==> config.mk <==
export PLATFORM = asap7
export DESIGN_NAME = coin_dispenser
export DESIGN_NICKNAME = d
export VERILOG_FILES = /design/src/rtl/coin_dispenser_pkg.sv /design/src/rtl/coin_dispenser.sv
export SDC_FILE = /design/constraint.sdc
export NUM_CORES = 1
export LEC_CHECK = 0
export BUFFER_PORTS_ARGS = -buffer_cell BUFx2_ASAP7_75t_R
export CAP_MARGIN = 25
export CORE_ASPECT_RATIO = 0.7
export CORE_MARGIN = 1
export CORE_UTILIZATION = 50
export CORNER = WC
export DETAILED_ROUTE_END_ITERATION = 6
export HOLD_SLACK_MARGIN = 8.0
export PLACE_DENSITY_LB_ADDON = 0.3
export SYNTH_ARGS = -nofsm -noshare
export SYNTH_HDL_FRONTEND = slang
export SYNTH_SLANG_ARGS = --single-unit
==> constraint.sdc <==
# times in ps, capacitances in fF
create_clock -name clk -period 360 [get_ports clk]
set_clock_uncertainty 15 [all_clocks]
set_input_delay 72 -clock clk [delete_from_list [all_inputs] [get_ports clk]]
set_output_delay 72 -clock clk [all_outputs]
set_load 2 [all_outputs]
==> src/rtl/coin_dispenser_pkg.sv <==
// Shared coin codes and payout FSM state encoding for the coin dispenser and the vending FSM.
package coin_dispenser_pkg;

  typedef enum logic [1:0] {
    COIN_NONE = 2'b00,
    COIN_FIVE = 2'b01,
    COIN_TEN  = 2'b10
  } coin_e;

  typedef enum logic [1:0] {
    ST_IDLE   = 2'b00,
    ST_SELECT = 2'b01,
    ST_ISSUE  = 2'b10,
    ST_FINISH = 2'b11
  } state_e;

  // Payout units are 5-unit steps; a ten is worth two steps.
  localparam logic [3:0] TEN_STEPS  = 4'd2;
  localparam logic [3:0] FIVE_STEPS = 4'd1;

endpackage

==> src/rtl/coin_dispenser.sv <==
// Greedy coin payout: tens first, then fives; first coin two cycles after req, one coin per
// ISSUE visit held stable until coin_ack, so at most one coin every two cycles.
module coin_dispenser
  import coin_dispenser_pkg::*;
#(
  parameter int unsigned INIT_FIVES = 8,
  parameter int unsigned INIT_TENS  = 8
) (
  input  logic       clk,
  input  logic       rst,
  input  logic       req,
  input  logic [3:0] amount,
  input  logic       refill,
  output logic [1:0] coin,
  output logic       coin_valid,
  input  logic       coin_ack,
  output logic       busy,
  output logic       done,
  output logic       short,
  output logic [3:0] unpaid,
  output logic [3:0] fives_cnt,
  output logic [3:0] tens_cnt
);

  localparam logic [3:0] INIT_F = INIT_FIVES[3:0];
  localparam logic [3:0] INIT_T = INIT_TENS[3:0];

  state_e     state_q, state_d;
  coin_e      coin_q, coin_d;
  logic [3:0] remaining_q, remaining_d;
  logic [3:0] fives_q, fives_d;
  logic [3:0] tens_q, tens_d;
  logic [3:0] unpaid_q, unpaid_d;
  logic       short_q, short_d;

  always_ff @(posedge clk) begin
    if (rst) begin
      state_q     <= ST_IDLE;
      coin_q      <= COIN_NONE;
      remaining_q <= 4'd0;
      fives_q     <= INIT_F;
      tens_q      <= INIT_T;
      unpaid_q    <= 4'd0;
      short_q     <= 1'b0;
    end else begin
      state_q     <= state_d;
      coin_q      <= coin_d;
      remaining_q <= remaining_d;
      fives_q     <= fives_d;
      tens_q      <= tens_d;
      unpaid_q    <= unpaid_d;
      short_q     <= short_d;
    end
  end

  always_comb begin
    state_d     = state_q;
    coin_d      = coin_q;
    remaining_d = remaining_q;
    fives_d     = fives_q;
    tens_d      = tens_q;
    unpaid_d    = unpaid_q;
    short_d     = short_q;

    case (state_q)
      ST_IDLE: begin
        // Refill wins over req so a restock never overlaps a payout.
        if (refill) begin
          fives_d = INIT_F;
          tens_d  = INIT_T;
        end else if (req) begin
          remaining_d = amount;
          short_d     = 1'b0;
          unpaid_d    = 4'd0;
          state_d     = ST_SELECT;
        end
      end

      ST_SELECT: begin
        if (remaining_q >= TEN_STEPS && tens_q != 4'd0) begin
          coin_d  = COIN_TEN;
          state_d = ST_ISSUE;
        end else if (remaining_q != 4'd0 && fives_q != 4'd0) begin
          coin_d  = COIN_FIVE;
          state_d = ST_ISSUE;
        end else begin
          // Short/unpaid are registered here so they are already valid alongside done.
          short_d  = (remaining_q != 4'd0);
          unpaid_d = remaining_q;
          state_d  = ST_FINISH;
        end
      end

      ST_ISSUE: begin
        if (coin_ack) begin
          if (coin_q == COIN_TEN) begin
            remaining_d = remaining_q - TEN_STEPS;
            tens_d      = tens_q - 4'd1;
          end else begin
            remaining_d = remaining_q - FIVE_STEPS;
            fives_d     = fives_q - 4'd1;
          end
          coin_d  = COIN_NONE;
          state_d = ST_SELECT;
        end
      end

      ST_FINISH: begin
        state_d = ST_IDLE;
      end

      default: begin
        state_d = ST_IDLE;
      end
    endcase
  end

  assign coin_valid = (state_q == ST_ISSUE);
  assign coin       = coin_valid ? coin_q : COIN_NONE;
  assign busy       = (state_q != ST_IDLE);
  assign done       = (state_q == ST_FINISH);
  assign short      = short_q;
  assign unpaid     = unpaid_q;
  assign fives_cnt  = fives_q;
  assign tens_cnt   = tens_q;

endmodule

==> results of run 1 <==
-- kinds of logic (layout without fill, tap and decap cells) --
| kind of cell | count (synthesis) | after routing | synth area share, % |
|---|---|---|---|
| DFF | 21 | 21 | 34.2 |
| and+or+nand+nor | 51 | 51 | 26.0 |
| buffers and inverters | 30 | 89 | 11.4 |
| xor gates and xnor gates | 3 | 3 | 2.69 |
| AOI/OAI and AO/OA | 43 | 43 | 25.8 |
-- per-layer routing --
| metal | part of all wire, % | vias to the layer above | track usage, % |
|---|---|---|---|
| M1 | - | 623 | - |
| M2 | 40 | 822 | 16.9 |
| M4 | 8.5 | 18 | 2.74 |
| M6 | 0 | 0 | 0 |
| M5 | 3.5 | 0 | 2.04 |
| M7 | 0 | - | 0 |
| M3 | 47 | 106 | 13.9 |
-- Yosys cell counts --
cell	instances	area [sq um]
DFFHQNx1	21	6.12
INVx1	19	0.831
OA21x2	13	1.33
NOR2x1	10	0.875
AO21x1	9	0.787
NAND2x1	9	0.787
AND2x2	8	0.700
AND3x1	7	0.612
OR3x1	7	0.612
BUFx2	6	0.437
OA211x2	6	0.700
AND4x1	5	0.510
AOI21x1	5	0.583
AO32x1	4	0.467
OR4x1	4	0.408
OAI21x1	3	0.350
XNOR2x2	3	0.481
AO22x1	2	0.262
BUFx6f	2	0.292
BUFx12f	1	0.262
INVx5	1	0.102
INVx6	1	0.117
NAND2x2	1	0.146
OA22x2	1	0.146
-- worst max-delay path: cells and delay by family (launching register included) --
kind	cells	cell delay, ps
buf+inv	4	119
flops	1	94
simple gates	1	16
-- metrics by stage --
| step | area (sq um) | setup TNS [ps] |
|---|---|---|
| finish | 24.2 | -257 |
| CTS | 23.3 | -180 |
| global placement | 21.9 | -2.04 |
| global route | 24.2 | -436 |
| floorplan | 17.9 | -56.5 |
| detailed placement | 21.9 | -8.74 |
-- power by group --
group | internal (mW) | total (mW) | switching [mW]
clock | 0.00883 | 0.0258 | 0.0169
combinational | 0.0348 | 0.0647 | 0.0296
sequential | 0.0606 | 0.0631 | 0.00241
total | 0.104 | 0.154 | 0.0489
-- repair_timing --
item                                    in CTS  in global routing
setup buffers                                9                  6
endpoints found under the hold margin        0                  1
hold buffers                                 0                  1
resized for setup                           21                 17
pin swaps                                    2                 14
endpoints found under the setup margin      12                 22
-- flip-flops by register name, summed over array words and instances, names as in the netlist --
register,flops
fives_cnt,4
remaining_q,4
tens_cnt,4
unpaid,4
coin_q,2
state_q,2
short,1
-- worst min-delay path by stage --
stage | cells after the start | slack (ps) | endpoint
2_1_floorplan | 1 | 69 | coin_q[0]
3_3_place_gp | 1 | 74 | coin_q[0]
4_1_cts | 2 | 8 | remaining_q[0]
3_5_place_dp | 2 | 76 | unpaid[1]
5_1_grt | 3 | 29 | remaining_q[0]
6_report | 3 | 33 | remaining_q[0]
-- final cells by class --
cell class | count | area [sq um]
Fill cell | 197 | 10.4
Clock buffer | 4 | 0.292
Tap cell | 36 | 1.05
Multi-Input combinational cell | 97 | 10.0
Inverter | 21 | 1.11
Sequential cell | 21 | 6.12
Timing Repair Buffer | 64 | 5.64
==> metrics, run 1 <==
Initial Utilization around 52%; Placed Cells approximately 230; Critical Path RT about 270 ps; r2r startpoint state_q[0]; R2R Setup Slk -20 ps; post-synthesis area per instance roughly 0.12 sq um; Global Route Usage Sum under 10%; Via Count around 1600; clock slew at reported path FFs 55 ps; Clock Latency Late Sink between 70 and 80 ps; core area ~35 sq um; die area 64.2 sq um; M3 wire length approximately 180 microns; post-synth net total between 150 and 200; Max-cap violations 0; ANT cells 0; Final Core Density 69.9%; share of cells above drive strength 1 approximately half; post-route ant nets 0; die height between 7 and 8 microns; Setup Slack @ Placement -8.07 ps; PwrDens 6340 mW/mm^2; die width about 9 microns; most common cell after layout, fill and taps aside BUFx2; RSZ-0062 raised after global routing true; grt ovf 0; final hold slack about 33 ps; CP max FO 3; Worst VDD drop 1.78 mV; Power, Total between 0.15 and 0.2 mW; CP endpoint kind primary output; most frequent cells in the layout BUFx2, DFFHQNx1, INVx1; hpwl dp around 290 microns; Setup Viol. Count Final 19; CTS max path bufs 2; CTS buffer count 3; M4 Wirelength ~32 microns; Layout Area Growth over Synthesis 35.2%; type of the worst setup path reg2out; # DRC 0; sequential area share after synthesis approximately 34%; Cell Count, Final, Fillers Out 243; post-route setup slack -27.0 ps; CTS tree built; status complete, but fails checks; worst reg2reg path depth 8; Post-Route WL 376 microns; Crit. Startpoint state_q[0]; final period utilization 108%; Mapped Cells approximately 150; Tmin final between 300 and 400 ps; Lkg Pwr between 300 and 400 nW; Ports 27; Tightest Hold Check Type in2reg; Least-Margin Pin Slew around 77 ps; slowest CP cell DFFHQNx1; failing checks setup timing; most frequent cell on the critical path BUFx6f; Final Hold Viols 0; clk sinks 21; Critical Path AT ~300 ps; initial drt markers 30; pin count of the biggest net entering global routing 12; Yosys reg bits 21; worst reg2reg path endpoint short; crit-path max cell delay about 94 ps; H-tree depth 1; Slew Viols, Final 0; Post-Synthesis Cell Area approximately 18 sq um; first-pass GRT wire length around 620 microns; CTS Root Cell BUFx2; # port buffers 26; WL/cell 1.55 microns; crit start category register; Pre-Repair DR Iteration Count 2; vias per cell between 6 and 7; Yosys cell types 24; num rows 18; worst path cell trace BUFx3, BUFx6f, BUFx12f, NAND2x2, BUFx6f; Final GP Congestion between 0.5 and 0.6; YS warnings 1; Worst slew margin between 70% and 80%; Nets about 220; M2 Routed Length 152 microns; worst hold start rst; crit path to busy; fmax between 2000 and 3000 MHz; vias in the first global route 1423
(Power assumes the default switching activity.)
==> run 2: changes to the inputs <==
--- a/config.mk
+++ b/config.mk
@@ -13,7 +13,7 @@
 export CORNER = WC
 export DETAILED_ROUTE_END_ITERATION = 6
 export HOLD_SLACK_MARGIN = 8.0
-export PLACE_DENSITY_LB_ADDON = 0.3
+export PLACE_DENSITY = 0.85
 export SYNTH_ARGS = -nofsm -noshare
 export SYNTH_HDL_FRONTEND = slang
 export SYNTH_SLANG_ARGS = --single-unit
==> run 2 against run 1 <==
  * The run still ends with setup timing unresolved
  * Count of clock-buffer cells in the layout unchanged
  * Worst setup slack got worse by 13 ps
  * Sequential power increased by 0.6%
  * Global-route usage increased by 0.72 points
  * Worst hold slack got worse by 4.9 ps
  * Combinational power decreased by 3%
  * Die area unchanged
  * Sequential share of layout area increased by 0.061 points
  * First-iteration DRC count decreased by 57%
  * Routed wire length increased by 12%
  * Via count increased by 2.5%
  * Flip-flop and latch count unchanged
  * Critical path type unchanged
  * Critical endpoint is now coin[1]
  * Largest cell class unchanged
==> metrics, run 2 (synthesis gave the netlist of run 1 again) <==
status complete, but fails checks (unchanged); failing checks setup timing (unchanged); Global Route Usage Sum 8.00% (was 7.28%); die area 64.2 sq um (unchanged); Cell Count, Final, Fillers Out 243 (unchanged); Setup Viol. Count Final 18 (was 19); critical path's top delay family flip-flops (was buffers and inverters); Tmin final 400 ps (was 387 ps); clock slew at reported path FFs 66 ps (was 55 ps); CTS Root Cell BUFx2 (unchanged); pin count of the biggest net entering global routing 14 (was 12); ANT cells 0 (unchanged); R2R Setup Slk -23 ps (was -20 ps); Critical Path RT 273 ps (about the same); r2r startpoint state_q[0] (unchanged); most common cell after layout, fill and taps aside BUFx2 (unchanged); Max-cap violations 0 (unchanged); CTS Hold Bufs 0 (unchanged); die width 9.16 microns (unchanged); worst hold start rst (unchanged); Lkg Pwr 355 nW (was 358 nW); Least-Margin Pin Slew 84.2 ps (was 76.5 ps); Worst VDD drop 2.41 mV (was 1.78 mV); type of the worst setup path reg2out (unchanged); vias per cell 6.62 (was 6.46); fmax 2500 MHz (was 2580 MHz); hpwl dp 318 microns (was 287 microns); PwrDens 7160 mW/mm^2 (was 6340 mW/mm^2); CP bufs+invs 2 (was 4); Slew Viols, Final 0 (unchanged); share of cells above drive strength 1 50.2% (was 51.7%); Initial Utilization 51.7% (unchanged); Critical Path AT 313 ps (was 300 ps); die height 7.01 microns (unchanged); Layout Area Growth over Synthesis 34.9% (was 35.2%); initial drt markers 13 (was 30); Final GP Congestion 0.514 (was 0.538); final period utilization 111% (was 108%); CTS buffer count 3 (unchanged); H-tree depth 1 (unchanged); CTS tree built (unchanged); clk sinks 21 (unchanged); CTS max path bufs 2 (unchanged); vias in the first global route 1511 (was 1423); Via Count 1608 (was 1569); post-route setup slack -39.9 ps (was -27.0 ps); RSZ-0062 raised after global routing true (unchanged); # DRC 0 (unchanged); Setup TNS -331 ps (was -257 ps); Clock Latency Late Sink 75 ps (was 72 ps); Post-Route WL 422 microns (was 376 microns); Final Hold Viols 0 (unchanged); post-route ant nets 0 (unchanged); slowest CP cell DFFHQNx1 (unchanged); CP max FO 5 (was 3); grt ovf 0 (unchanged); # port buffers 26 (unchanged); most frequent cells in the layout BUFx2, DFFHQNx1, INVx1 (unchanged); Crit. Startpoint state_q[0] (unchanged); most frequent cell on the critical path BUFx3 (was BUFx6f); CP endpoint kind primary output (unchanged); num rows 18 (unchanged); Tightest Hold Check Type in2reg (unchanged); crit start category register (unchanged); crit-path max cell delay 120 ps (was 94 ps); Placed Cells 226 (was 227); Worst slew margin 73.7% (was 76.1%); WL/cell 1.74 microns (was 1.55 microns); Nets 217 (unchanged); Ports 27 (unchanged); first-pass GRT wire length 663 microns (was 621 microns); worst path cell trace BUFx3, AND3x1, BUFx3 (was BUFx3, BUFx6f, BUFx12f, NAND2x2, BUFx6f); core area 34.6 sq um (unchanged); Pre-Repair DR Iteration Count 3 (was 2)
-- run 2: cell count changes in the layout (fill, tap and decap cells not counted) --
cell	before	now
BUFx2	47	50
BUFx3	11	10
AND3x2	1	0
BUFx4f	1	0
BUFx24	0	1
INVx1	18	19
AND3x1	6	7
BUFx6f	8	7
INVx3	1	0
BUFx12f	1	0
NOR2x1	9	10
NOR2x2	1	0
-- run 2: timing repair --
item,CTS,global route
setup endpoints to repair,12,19
resized for setup,17,7
setup buffers,8,6
pin swaps,5,7
-- run 2: report_power, final --
group          internal (mW)  switching, mW
Combinational         0.0331         0.0294
Sequential            0.0607        0.00271
Clock                 0.0285         0.0184
-- run 2: per-stage QoR --
step	hold slack, ps	cell area [sq um]	power [mW]	utilization [%]	worst slack, ps
finish	28.3	24.2	0.173	69.8	-39.9
detailed placement	75.8	21.9	0.121	63.1	-12.7
CTS	28.5	23.6	0.169	68.0	-38.7
global route	25.0	24.2	0.177	69.8	-52.2
floorplan	68.8	17.9	0.108	-	-31.7
global placement	76.1	21.9	0.119	63.1	-1.21
-- run 2: final timing paths --
kind                            depth (start not counted)           to
worst max-delay path                                    3      coin[1]
worst min-delay path                                    3    coin_q[1]
worst min register to register                          2    unpaid[0]
worst max register to register                          6  tens_cnt[3]
-- run 2: cell type report --
cell class	count	area [sq um]
Clock buffer	4	0.656
Fill cell	164	10.5
Timing Repair Buffer	64	5.32
Tap cell	36	1.05
Sequential cell	21	6.12
Inverter	21	1.08
Multi-Input combinational cell	97	9.94
-- run 2: metal layers --
| layer | GRT usage (%) | share of wire (%) | routed length, microns | up-vias |
|---|---|---|---|---|
| M6 | 0 | 0 | 0 | 0 |
| M4 | 2.62 | 10 | 44 | 20 |
| M3 | 17.5 | 52 | 218 | 124 |
| M5 | 2.18 | 2.8 | 12 | 0 |
| M2 | 16.4 | 35 | 147 | 841 |
| M1 | - | - | - | 623 |
| M7 | 0 | 0 | 0 | - |
-- run 2: worst min-delay path, delay by kind of cell --
kind | cells | cell delay (ps)
compound gates | 1 | 31
buf+inv | 1 | 28
simple gates | 1 | 18
